<file path="src/rtl/mult_shift_add_unit_pkg.sv">
// Shared definitions for the shift-add multiplier: state encoding, default width
// and the iteration-counter sizing helper.
package mult_shift_add_unit_pkg;

  localparam int MULT_WIDTH = 32;

  typedef enum logic [1:0] {
    IDLE = 2'd0,
    RUN  = 2'd1,
    FIX  = 2'd2,
    DONE = 2'd3
  } state_e;

  // The counter must be able to represent WIDTH itself.
  function automatic int cntWidth(input int width);
    return $clog2(width + 1);
  endfunction

endpackage

</file>
<file path="src/rtl/mult_shift_add_unit_product_reg.sv">
// 2*WIDTH+1-bit product register for the shift-add multiplier: parallel load,
// one add-and-shift step, and two's-complement negation of the low 2*WIDTH bits.
module mult_shift_add_unit_product_reg #(
  parameter int WIDTH = 32
) (
  input  logic               clk_i,
  input  logic               clrN_i,
  input  logic               load_i,
  input  logic               shiftAdd_i,
  input  logic               negate_i,
  input  logic [2*WIDTH:0]   loadVal_i,
  input  logic [WIDTH:0]     mcand_i,
  output logic [2*WIDTH-1:0] result_o
);

  logic [2*WIDTH:0] prod_q;
  logic [2*WIDTH:0] prod_d;
  logic [WIDTH+1:0] upperSum;

  // The upper part is WIDTH+1 bits; one extra bit keeps the carry before the shift.
  always_comb begin
    upperSum = {1'b0, prod_q[2*WIDTH:WIDTH]};
    if (prod_q[0]) begin
      upperSum = {1'b0, prod_q[2*WIDTH:WIDTH]} + {1'b0, mcand_i};
    end
  end

  always_comb begin
    prod_d = prod_q;
    if (load_i) begin
      prod_d = loadVal_i;
    end else if (shiftAdd_i) begin
      prod_d = {upperSum, prod_q[WIDTH-1:1]};
    end else if (negate_i) begin
      prod_d = {prod_q[2*WIDTH], -prod_q[2*WIDTH-1:0]};
    end
  end

  always_ff @(posedge clk_i) begin
    if (!clrN_i) begin
      prod_q <= '0;
    end else begin
      prod_q <= prod_d;
    end
  end

  // Exposes the value being written so the top can capture Hi/Lo on the same edge.
  assign result_o = prod_d[2*WIDTH-1:0];

endmodule

</file>
<file path="src/rtl/mult_shift_add_unit.sv">
// Sequential shift-add multiplier for MULT/MULTU: one add-and-shift per clock,
// sign fix-up cycle, then a one-cycle Done pulse with Hi/Lo valid.
module mult_shift_add_unit
  import mult_shift_add_unit_pkg::*;
#(
  parameter int WIDTH = MULT_WIDTH
) (
  input  logic             Clk,
  input  logic             Reset_n,
  input  logic             Start,
  input  logic             Signed,
  input  logic [WIDTH-1:0] A,
  input  logic [WIDTH-1:0] B,
  output logic             Busy,
  output logic             Done,
  output logic [WIDTH-1:0] Hi,
  output logic [WIDTH-1:0] Lo
);

  localparam int CntW = cntWidth(WIDTH);

  state_e            state_q, state_d;
  logic [CntW-1:0]   cnt_q, cnt_d;
  logic [WIDTH:0]    mcand_q, mcand_d;
  logic              neg_q, neg_d;
  logic [WIDTH-1:0]  hi_q, hi_d;
  logic [WIDTH-1:0]  lo_q, lo_d;

  logic              prodLoad;
  logic              prodShiftAdd;
  logic              prodNegate;
  logic [WIDTH-1:0]  absA;
  logic [WIDTH-1:0]  absB;
  logic [2*WIDTH:0]  prodLoadVal;
  logic [2*WIDTH-1:0] prodResult;

  // Magnitudes stay exact for the most negative value once zero-extended by one bit.
  assign absA = (Signed && A[WIDTH-1]) ? -A : A;
  assign absB = (Signed && B[WIDTH-1]) ? -B : B;
  assign prodLoadVal = {{(WIDTH+1){1'b0}}, absB};

  always_comb begin
    state_d      = state_q;
    cnt_d        = cnt_q;
    mcand_d      = mcand_q;
    neg_d        = neg_q;
    hi_d         = hi_q;
    lo_d         = lo_q;
    prodLoad     = 1'b0;
    prodShiftAdd = 1'b0;
    prodNegate   = 1'b0;
    unique case (state_q)
      IDLE: begin
        if (Start) begin
          prodLoad = 1'b1;
          mcand_d  = {1'b0, absA};
          neg_d    = Signed & (A[WIDTH-1] ^ B[WIDTH-1]);
          cnt_d    = '0;
          state_d  = RUN;
        end
      end
      RUN: begin
        prodShiftAdd = 1'b1;
        cnt_d        = cnt_q + CntW'(1);
        if (cnt_q == CntW'(WIDTH - 1)) begin
          state_d = FIX;
        end
      end
      FIX: begin
        prodNegate = neg_q;
        hi_d       = prodResult[2*WIDTH-1:WIDTH];
        lo_d       = prodResult[WIDTH-1:0];
        state_d    = DONE;
      end
      DONE: begin
        state_d = IDLE;
      end
      default: begin
        state_d = IDLE;
      end
    endcase
  end

  always_ff @(posedge Clk) begin
    if (!Reset_n) begin
      state_q <= IDLE;
      cnt_q   <= '0;
      mcand_q <= '0;
      neg_q   <= 1'b0;
      hi_q    <= '0;
      lo_q    <= '0;
    end else begin
      state_q <= state_d;
      cnt_q   <= cnt_d;
      mcand_q <= mcand_d;
      neg_q   <= neg_d;
      hi_q    <= hi_d;
      lo_q    <= lo_d;
    end
  end

  mult_shift_add_unit_product_reg #(
    .WIDTH(WIDTH)
  ) uProductReg (
    .clk_i      (Clk),
    .clrN_i     (Reset_n),
    .load_i     (prodLoad),
    .shiftAdd_i (prodShiftAdd),
    .negate_i   (prodNegate),
    .loadVal_i  (prodLoadVal),
    .mcand_i    (mcand_q),
    .result_o   (prodResult)
  );

  assign Busy = (state_q != IDLE);
  assign Done = (state_q == DONE);
  assign Hi   = hi_q;
  assign Lo   = lo_q;

endmodule

</file>
<file path="config.mk">
export PLATFORM = ihp-sg13g2
export DESIGN_NAME = mult_shift_add_unit
export DESIGN_NICKNAME = d
export VERILOG_FILES = /design/src/rtl/mult_shift_add_unit_pkg.sv /design/src/rtl/mult_shift_add_unit_product_reg.sv /design/src/rtl/mult_shift_add_unit.sv
export SDC_FILE = /design/constraint.sdc
export NUM_CORES = 1
export LEC_CHECK = 0
export BUFFER_PORTS_ARGS = -buffer_cell sg13g2_buf_2
export CAP_MARGIN = 5
export CORE_MARGIN = 24
export CORE_UTILIZATION = 30
export CTS_CLUSTER_SIZE = 8
export DETAILED_ROUTE_END_ITERATION = 10
export GPL_ROUTABILITY_DRIVEN = 0
export PLACE_DENSITY = 0.43
export SLEW_MARGIN = 15
export SYNTH_ARGS = -nofsm -noshare
export SYNTH_HDL_FRONTEND = slang
export SYNTH_SLANG_ARGS = --single-unit
</file>
<file path="constraint.sdc">
create_clock -name Clk -period 6.18 [get_ports Clk]
set_input_delay 1.236 -clock Clk [delete_from_list [all_inputs] [get_ports Clk]]
set_output_delay 1.236 -clock Clk [all_outputs]
set_load 0.02 [all_outputs]
</file>
==> results of run 1 <==
[state kept, by name, summed over array words and instances, names as in the netlist]
| register | flops |
|---|---|
| state_q | 2 |
| Lo | 32 |
| uProductReg.prod_q | 65 |
| mcand_q | 32 |
| cnt_q | 6 |
| neg_q | 1 |
| Hi | 32 |
[report_power, final]
part           switching [W]  internal, W
logic               0.000188     0.000123
clock network       0.000397     0.000774
registers          0.0000485      0.00155
total               0.000633      0.00245
[cells by family after synthesis]
group | synth area share
other | 0.000328
muxes | 0.00492
and+or+nand+nor | 0.271
buffers and inverters | 0.0652
AOI/OAI and AO/OA | 0.152
xor gates and xnor gates | 0.131
DFF | 0.376
[final cells by class]
type,count,share of cell area
timing repair buffer,252,0.0801
clock buffer,49,0.0582
tie,170,0.0477
multi-input combinational,1270,0.477
inverter,60,0.0126
clock inverter,10,0.00210
sequential,170,0.322
[cells in the mapped netlist (15+ instances only)]
cell / instances
a21o_1: 15
a221oi_1: 15
nand3_1: 20
a22oi_1: 18
nand2_1: 150
nand4_1: 15
inv_1: 60
nand2b_1: 18
dfrbpq_1: 170
o21ai_1: 139
and2_1: 53
nor4_1: 17
nor3_1: 79
nor2_1: 285
or2_1: 24
buf_1: 137
xnor2_1: 150
a21oi_1: 161
xor2_1: 49
[metal layers]
layer   track usage  vias to the layer above  routed length, µm
Metal4      0.00207                        0                984
Metal3        0.106                      111              22200
Metal2        0.180                     5021              31000
Metal1            -                     6061                  -
Metal5            0                        -                  0
[metrics by stage]
| step | area [µm²] | setup WS, ns | instances |
|---|---|---|---|
| after floorplan | 23300 | 3.21 | 1817 |
| after global placement | 24300 | 2.84 | 1922 |
| after detailed placement | 24300 | 2.84 | 1922 |
| after CTS | 25900 | 3.27 | 1981 |
| after global routing | 25900 | 2.99 | 1981 |
| final | 25900 | 3.24 | 1981 |
[worst min-delay path: stages, from the launching register on]
cell,delay (ns)
dfrbpq_1,0.18
nand3_1,0.04
o21ai_1,0.04
[worst paths after layout]
| path | end | from | cells past startpoint | slack [ns] |
|---|---|---|---|---|
| max | uProductReg.prod_q[30] | B[1] | 12 | 3.24 |
| min | Lo[21] | Lo[21] | 2 | 0.29 |
| max reg2reg | uProductReg.prod_q[62] | uProductReg.prod_q[0] | 11 | 3.41 |
| min reg2reg | Lo[21] | Lo[21] | 2 | 0.29 |
==> metrics.log, run 1 <==
[metrics] FF+latch count, synth: 170
[metrics] via count: 11.2k
[metrics] syn avg cell area: 13.4 µm²
[metrics] data required time of the worst path: approximately 6.4 ns
[metrics] CTS H-tree depth: 5
[metrics] global-route wire length before repair: 82800 µm
[metrics] Post-CTS Resized: 0
[metrics] final clock period utilization by the worst path: 0.476
[metrics] first-pass detailed-route iteration total: 4
[metrics] worst clock skew: 0.00808 ns
[metrics] cells along the critical path: buf_2 > or4_1 > or4_1 > nor4_2 > nand3b_1 > nor3_1 > nand2b_2 > nand2b_1 > or3_1 > o21ai_1 > xor2_1 > a21oi_1
[metrics] initial detailed-routing violation count: about 460
[metrics] library cell with the largest summed area after synthesis: dfrbpq_1
[metrics] Clock Latency Late Sink: about 0.39 ns
[metrics] cell with the most instances on the worst path: or4_1
[metrics] count of endpoints failing hold in the final timing report: 0
[metrics] leakage component of the power: 3010 nW
[metrics] Die X: 320 µm
[metrics] wire length per cell: about 27 µm
[metrics] start-to-end type of the worst setup path: in2reg
[metrics] number of max-fanout violations in the final report: 1
[metrics] final critical path time including I/O delays and setup: 2.94 ns
[metrics] pin count of the biggest net entering global routing: 17
[metrics] number of buffers inserted by port buffering: between 100 and 150
[metrics] fill cell count: 4902
[metrics] DRC: 0
[metrics] # nets final: 2041
[metrics] chip height: between 300 and 400 µm
[metrics] total wirelength of the detailed-routed design: roughly 54000 µm
[metrics] top flip-flop cell by instance count after synthesis: dfrbpq_1
[metrics] buffer cell driving the clock tree root: buf_8
[metrics] vias per cell: 5.65
[metrics] combined buffer and inverter count along the critical path: 1
[metrics] Slew Limit Fails: 0
[metrics] launching element type of the critical path: input port
[metrics] power density over the cells: 119 nW/µm²
[metrics] Sinks on Clock Net: 170
[metrics] sequential cell area fraction in the yosys report: 0.376
[metrics] most frequent cells in the layout: nor2_1, dfrbpq_1, tiehi, a21oi_1
[metrics] count of final setup violators: 0
[metrics] setup repair after global routing missed its margin: false
[metrics] critical path's largest stage delay: 0.24 ns
[metrics] violated checks: fanout limit
[metrics] remaining antenna violation count: 0
[metrics] crit path DAT: between 3 and 4 ns
[metrics] highest achievable clock rate: 0.340 GHz
[metrics] area of the multi-input gates: 12300 µm²
[metrics] layout-stage area growth over the synthesis result: 16.9%
[metrics] count of yosys warnings during synthesis: 1
[metrics] hold buffers post-CTS: 0
[metrics] antenna violations before repair: 0
[metrics] result of the run: finished with violations
[metrics] Synth cell types: 36
[metrics] I/O Pins: about 130
[metrics] TritonCTS clock tree: done
[metrics] Max-slew headroom: 0.832
[metrics] leading cell type in the layout, fill and taps excluded: nor2_1
[metrics] ratio of cells with drive above 1 in the final layout: 0.0984
[metrics] DP Wirelength: 43700 µm
[metrics] Hold Worst Slack: between 0.2 and 0.3 ns
[metrics] core occupancy in the finished layout: 0.355
[metrics] worst vdd rail ir drop: between 3 and 4 mV
[metrics] Post-Synthesis Cells: 1648
[metrics] sum of overflow across all layers after global routing: 0
[metrics] Initial Util: 0.304
[metrics] Tot GR Track Use: 0.0702
[metrics] CTS buffer count: 49
[metrics] setup TNS: 0 ns
[metrics] overall power of the completed layout: around 0.0031 W
[metrics] critical path fanouts, max: 5
[metrics] maximum count of clock buffers along a single path: 3
[metrics] leading post-synthesis cells by cell area: dfrbpq_1, xnor2_1, nor2_1, a21oi_1, o21ai_1
[metrics] Max Cap Violations: 0
[metrics] cell class contributing the biggest share of worst-path delay: simple AND/OR/NAND/NOR gates
[metrics] Setup Buffers After CTS: 0
[metrics] die footprint: just over 100000 µm²
[metrics] critical path capture point type: register
[metrics] Least-Margin Pin Slew: 0.422 ns
[metrics] cell area after technology mapping: 22100 µm²
[metrics] Storage cell area: 8330 µm²
[metrics] number of placement rows: 71
[metrics] number of tap cells added at floorplan: 0
[metrics] cell with the largest stage delay on the worst path: or4_1
[metrics] area share of the largest cell type after synthesis: 0.376
[metrics] Inserted Diodes: 0
[metrics] placeable core region: 72800 µm²
[metrics] vias in the first global route: about 12k
[metrics] Hold Crit Class: reg2reg
[metrics] clk slew on worst S/H paths: 0.03 ns
Power figures use the tool's default switching activity.
==> run 2: changes to the inputs <==
clock period = 3 ns   (was 6.18 ns; I/O delays follow)
==> metrics.log, run 2 (synthesis results as in run 1) <==
[metrics] Sinks on Clock Net: between 150 and 200
[metrics] critical path's largest stage delay: 0.37 ns
[metrics] vias per cell: 5.63
[metrics] leading cell type in the layout, fill and taps excluded: nor2_1
[metrics] count of endpoints failing hold in the final timing report: 0
[metrics] CTS H-tree depth: 5
[metrics] number of max-fanout violations in the final report: 1
[metrics] sum of overflow across all layers after global routing: 0
[metrics] remaining antenna violation count: 0
[metrics] highest achievable clock rate: 0.418 GHz
[metrics] maximum count of clock buffers along a single path: 3
[metrics] DRC: 0
[metrics] max reg flops: 65
[metrics] Max-slew headroom: 0.834
[metrics] leakage component of the power: 3000 nW
[metrics] Inserted Diodes: 0
[metrics] Hold Worst Slack: 0.288 ns
[metrics] violated checks: fanout limit
[metrics] wire length per cell: ~28 µm
[metrics] data required time of the worst path: 3.25 ns
[metrics] Clock Latency Late Sink: 0.38 ns
[metrics] result of the run: finished with violations
[metrics] most frequent cells in the layout: nor2_1, dfrbpq_1, tiehi, a21oi_1
[metrics] via count: 11.2k
[metrics] setup TNS: 0 ns
[metrics] Tot GR Track Use: 0.0711
[metrics] number of placement rows: 71
[metrics] routed wl Metal3: 22700 µm
[metrics] chip height: about 320 µm
[metrics] core occupancy in the finished layout: 0.356
[metrics] worst vdd rail ir drop: 10.3 mV
[metrics] DR WL Metal4: 710 µm
[metrics] global-route wire length before repair: 83700 µm
[metrics] number of buffers inserted by port buffering: 133
[metrics] number of tap cells added at floorplan: 0
[metrics] cell class contributing the biggest share of worst-path delay: compound AO/OA/AOI/OAI gates
[metrics] critical path fanouts, max: 8
[metrics] antenna violations before repair: 0
[metrics] launching element type of the critical path: register
[metrics] Least-Margin Pin Slew: 0.416 ns
[metrics] CTS buffer count: 49
[metrics] DP Wirelength: about 44000 µm
[metrics] vias in the first global route: 11.8k
[metrics] Slew Limit Fails: 0
[metrics] die footprint: 102000 µm²
[metrics] cell with the largest stage delay on the worst path: a221oi_1
[metrics] Setup Buffers After CTS: 0
[metrics] start-to-end type of the worst setup path: reg2reg
[metrics] Die X: 320 µm
[metrics] pin count of the biggest net entering global routing: 17
[metrics] fill cell count: 4917
[metrics] cells along the critical path: buf_1 > a221oi_1 > o21ai_1 > nor4_2 > a22oi_1 > a221oi_1 > a22oi_1 > a21oi_2 > xnor2_1 > mux2_1 > a21oi_1
[metrics] I/O Pins: 134
[metrics] first-pass detailed-route iteration total: 4
[metrics] DRT Metal2 WL: 31400 µm
[metrics] Initial Util: 0.304
[metrics] layout-stage area growth over the synthesis result: 17.2%
[metrics] register name with the most flops: uProductReg.prod_q
[metrics] worst clock skew: 0.00715 ns
[metrics] setup repair after global routing missed its margin: false
[metrics] Hold Crit Class: reg2reg
[metrics] combined buffer and inverter count along the critical path: 1
[metrics] crit path DAT: about 2.7 ns
[metrics] hold buffers post-CTS: 0
[metrics] Max Cap Violations: 0
[metrics] count of final setup violators: 0
[metrics] clk slew on worst S/H paths: 0.03 ns
[metrics] placeable core region: ~73000 µm²
[metrics] ratio of cells with drive above 1 in the final layout: 0.0995
[metrics] power density over the cells: about 240 nW/µm²
[metrics] final critical path time including I/O delays and setup: about 2.4 ns
[metrics] buffer cell driving the clock tree root: buf_8
[metrics] total wirelength of the detailed-routed design: 54800 µm
[metrics] # nets final: 2050
[metrics] final clock period utilization by the worst path: 0.798
[metrics] critical path capture point type: register
[metrics] initial detailed-routing violation count: 497
[metrics] TritonCTS clock tree: done
[metrics] Post-CTS Resized: 0
[run 2: through the flow]
step | instance area, µm² | instances | total power, W | setup WS, ns
floorplan | 23300 | 1817 | 0.00375 | 0.666
global placement | 24400 | 1931 | 0.00397 | 0.294
detailed placement | 24400 | 1931 | 0.00397 | 0.284
CTS | 25900 | 1990 | 0.00641 | 0.590
global route | 25900 | 1990 | 0.00661 | 0.404
finish | 25900 | 1990 | 0.00635 | 0.606
[run 2: power by group]
part	internal [W]	switching, W
clock	0.00159	0.000812
sequential	0.00319	0.000100
combinational	0.000256	0.000389
total	0.00504	0.00130
[run 2: worst paths after layout]
path	start	end	slack, ns	cells after the start
min reg2reg	Lo[21]	Lo[21]	0.29	2
max reg2reg	mcand_q[11]	uProductReg.prod_q[62]	0.61	11
min	Lo[21]	Lo[21]	0.29	2
max	mcand_q[11]	uProductReg.prod_q[62]	0.61	11
[run 2: layout make-up]
cell class                      instances  area, µm²  area share
Clock buffer                           49       1500      0.0580
Multi-Input combinational cell       1270      12300       0.476
Clock inverter                         10       54.4     0.00210
Inverter                               60        327      0.0126
Tie cell                              170       1230      0.0476
Sequential cell                       170       8330       0.321
Timing Repair Buffer                  261       2140      0.0826
[run 2: worst register-to-register path: stages, from the launching register on]
cell and delay (ns):
dfrbpq_1 0.18, buf_1 0.18, a221oi_1 0.24, o21ai_1 0.22, nor4_2 0.25, a22oi_1 0.11
a221oi_1 0.37, a22oi_1 0.18, a21oi_2 0.16, xnor2_1 0.13, mux2_1 0.18, a21oi_1 0.08
[run 2: metal layers]
layer,global-route usage,share of wire,vias up
Metal3,0.109,0.41,105
Metal5,0,0,-
Metal4,0.000456,0.013,0
Metal1,-,-,6088
Metal2,0.183,0.57,5002
==> run 3: changes to the inputs <==
PLACE_DENSITY = 0.45   (was 0.43)
clock period = 2.1 ns   (was 3 ns; I/O delays follow)
==> metrics.log, run 3 (synthesis results as in run 1) <==
[metrics] result of the run: finished with violations
[metrics] violated checks: fanout limit, setup timing
[metrics] wire length per cell: 26.6 µm
[metrics] launching element type of the critical path: register
[metrics] DRT Metal2 WL: roughly 33000 µm
[metrics] chip height: between 300 and 400 µm
[metrics] Least-Margin Pin Slew: approximately 0.36 ns
[metrics] CTS H-tree depth: 5
[metrics] crit path DAT: 2.38 ns
[metrics] remaining antenna violation count: 0
[metrics] Initial Util: 0.304
[metrics] antenna violations before repair: 0
[metrics] leading cell type in the layout, fill and taps excluded: nor2_1
[metrics] Worst Setup Slack post-DPL: -0.135 ns
[metrics] leakage component of the power: 2950 nW
[metrics] I/O Pins: around 130
[metrics] vias per cell: 5.58
[metrics] power density over the cells: approximately 340 nW/µm²
[metrics] final clock period utilization by the worst path: 1.01
[metrics] setup TNS: -0.0311 ns
[metrics] net switching component of the power: 0.00189 W
[metrics] CTS buffer count: about 50
[metrics] DRC: 0
[metrics] DR WL Metal4: 1020 µm
[metrics] Clock Latency Late Sink: 0.39 ns
[metrics] final cell area excluding filler cells: 27100 µm²
[metrics] count of final setup violators: 2
[metrics] Max Cap Violations: 0
[metrics] pin count of the biggest net entering global routing: 17
[metrics] fill cell count: 4855
[metrics] Slew Limit Fails: 0
[metrics] register name with the most flops: uProductReg.prod_q
[metrics] Sinks on Clock Net: 170
[metrics] maximum count of clock buffers along a single path: 3
[metrics] Tot GR Track Use: 0.0723
[metrics] number of placement rows: approximately 70
[metrics] critical path fanouts, max: 4
[metrics] number of max-fanout violations in the final report: 1
[metrics] Die X: about 320 µm
[metrics] data required time of the worst path: 2.36 ns
[metrics] internal power contribution: 0.00724 W
[metrics] sequential power share: 0.513
[metrics] sum of overflow across all layers after global routing: 0
[metrics] setup repair after global routing missed its margin: true
[metrics] Post-DP Area: 25300 µm²
[metrics] count of endpoints failing hold in the final timing report: 0
[metrics] DP Wirelength: 45700 µm
[metrics] critical path capture point type: register
[metrics] final worst-path setup slack: -0.0173 ns
[metrics] most frequent cells in the layout: nor2_1, buf_1, tiehi, dfrbpq_1, a21oi_1
[metrics] start-to-end type of the worst setup path: reg2reg
[metrics] vias in the first global route: 12.1k
[metrics] TritonCTS clock tree: done
[metrics] ratio of cells with drive above 1 in the final layout: 0.119
[metrics] clk slew on worst S/H paths: approximately 0.030 ns
[metrics] buffer cell driving the clock tree root: buf_8
[metrics] area of the multi-input gates: 12500 µm²
[metrics] die footprint: 102000 µm²
[metrics] via count: between 10k and 15k
[metrics] layout-stage area growth over the synthesis result: 22.4%
[metrics] first-pass detailed-route iteration total: 4
[metrics] Inserted Diodes: 0
[metrics] combinational cell fraction of total power: 0.110
[metrics] Hold Crit Class: in2reg
[metrics] worst vdd rail ir drop: 4.60 mV
[metrics] routed wl Metal3: ~22000 µm
[metrics] initial detailed-routing violation count: 590
[metrics] number of buffers inserted by port buffering: 133
[metrics] highest achievable clock rate: 0.472 GHz
[metrics] max reg flops: 65
[metrics] worst clock skew: 0.00943 ns
[metrics] placeable core region: 72800 µm²
[metrics] final critical path time including I/O delays and setup: 2.12 ns
[metrics] total wirelength of the detailed-routed design: 56200 µm
[metrics] Max-slew headroom: 0.856
[metrics] number of tap cells added at floorplan: 0
[metrics] # nets final: about 2.2k
[metrics] clock network power share: 0.377
[metrics] Storage cell area: 8340 µm²
[metrics] global-route wire length before repair: ~85000 µm
[metrics] sw frac: 0.207
-- run 3: changes by cell type in the layout (fill, tap and decap cells not counted), sizes merged --
cell  before  now
buf      310  434
-- run 3: power groups by stage --
| stage | registers (W) | clock network, W | logic (W) |
|---|---|---|---|
| global placement | 0.00472 | 0 | 0.000997 |
| detailed placement | 0.00472 | 0 | 0.00100 |
| finish | 0.00468 | 0.00344 | 0.00101 |
| floorplan | 0.00464 | 0 | 0.000717 |
| CTS | 0.00468 | 0.00352 | 0.00101 |
| global route | 0.00469 | 0.00366 | 0.00115 |
-- run 3: what timing repair did --
item                       in CTS  in global routing
resized for setup               0                 37
setup buffers                   2                 15
setup endpoints to repair       9                 49
pin swaps                       2                 26
gates cloned                    0                  0
hold buffers                    0                  0
-- run 3: worst paths after layout --
kind                                              from                      to  slack (ns)  cells after the start
worst min-delay path                             B[26]  uProductReg.prod_q[26]        0.26                      3
worst max register to register  uProductReg.prod_q[19]  uProductReg.prod_q[49]       -0.02                     13
worst max-delay path            uProductReg.prod_q[19]  uProductReg.prod_q[49]       -0.02                     13
worst min register to register                  Lo[19]                  Lo[19]        0.29                      2
-- run 3: cell type report --
| cell class | instances | share of cell area |
|---|---|---|
| clock inverter | 10 | 0.00201 |
| sequential | 170 | 0.308 |
| clock buffer | 49 | 0.0555 |
| tie | 170 | 0.0456 |
| timing repair buffer | 385 | 0.116 |
| multi-input combinational | 1270 | 0.460 |
| inverter | 60 | 0.0121 |
-- run 3: worst max-delay path: stages (launching register included) --
cell	delay, ns
dfrbpq_1	0.18
nor4_2	0.19
and2_1	0.16
nand4_1	0.18
or4_1	0.31
buf_2	0.12
nor2_2	0.11
nand3_1	0.17
buf_1	0.12
buf_1	0.07
o21ai_1	0.11
xnor2_1	0.13
o21ai_1	0.08
a21oi_1	0.06
-- run 3: metrics by stage --
| step | hold WS (ns) | power, W | std cells | util |
|---|---|---|---|---|
| 6_report | 0.264 | 0.00913 | 2114 | 0.372 |
| 5_1_grt | 0.232 | 0.00950 | 2114 | 0.372 |
| 4_1_cts | 0.210 | 0.00920 | 2102 | 0.369 |
| 3_5_place_dp | 0.286 | 0.00572 | 2041 | 0.347 |
| 3_3_place_gp | 0.282 | 0.00571 | 2041 | 0.347 |
| 2_1_floorplan | 0.269 | 0.00536 | 1817 | - |
-- run 3: metal layers --
| metal | global-route usage | part of all wire |
|---|---|---|
| Metal2 | 0.191 | 0.58 |
| Metal4 | 0.00116 | 0.018 |
| Metal3 | 0.106 | 0.40 |
| Metal5 | 0 | 0 |
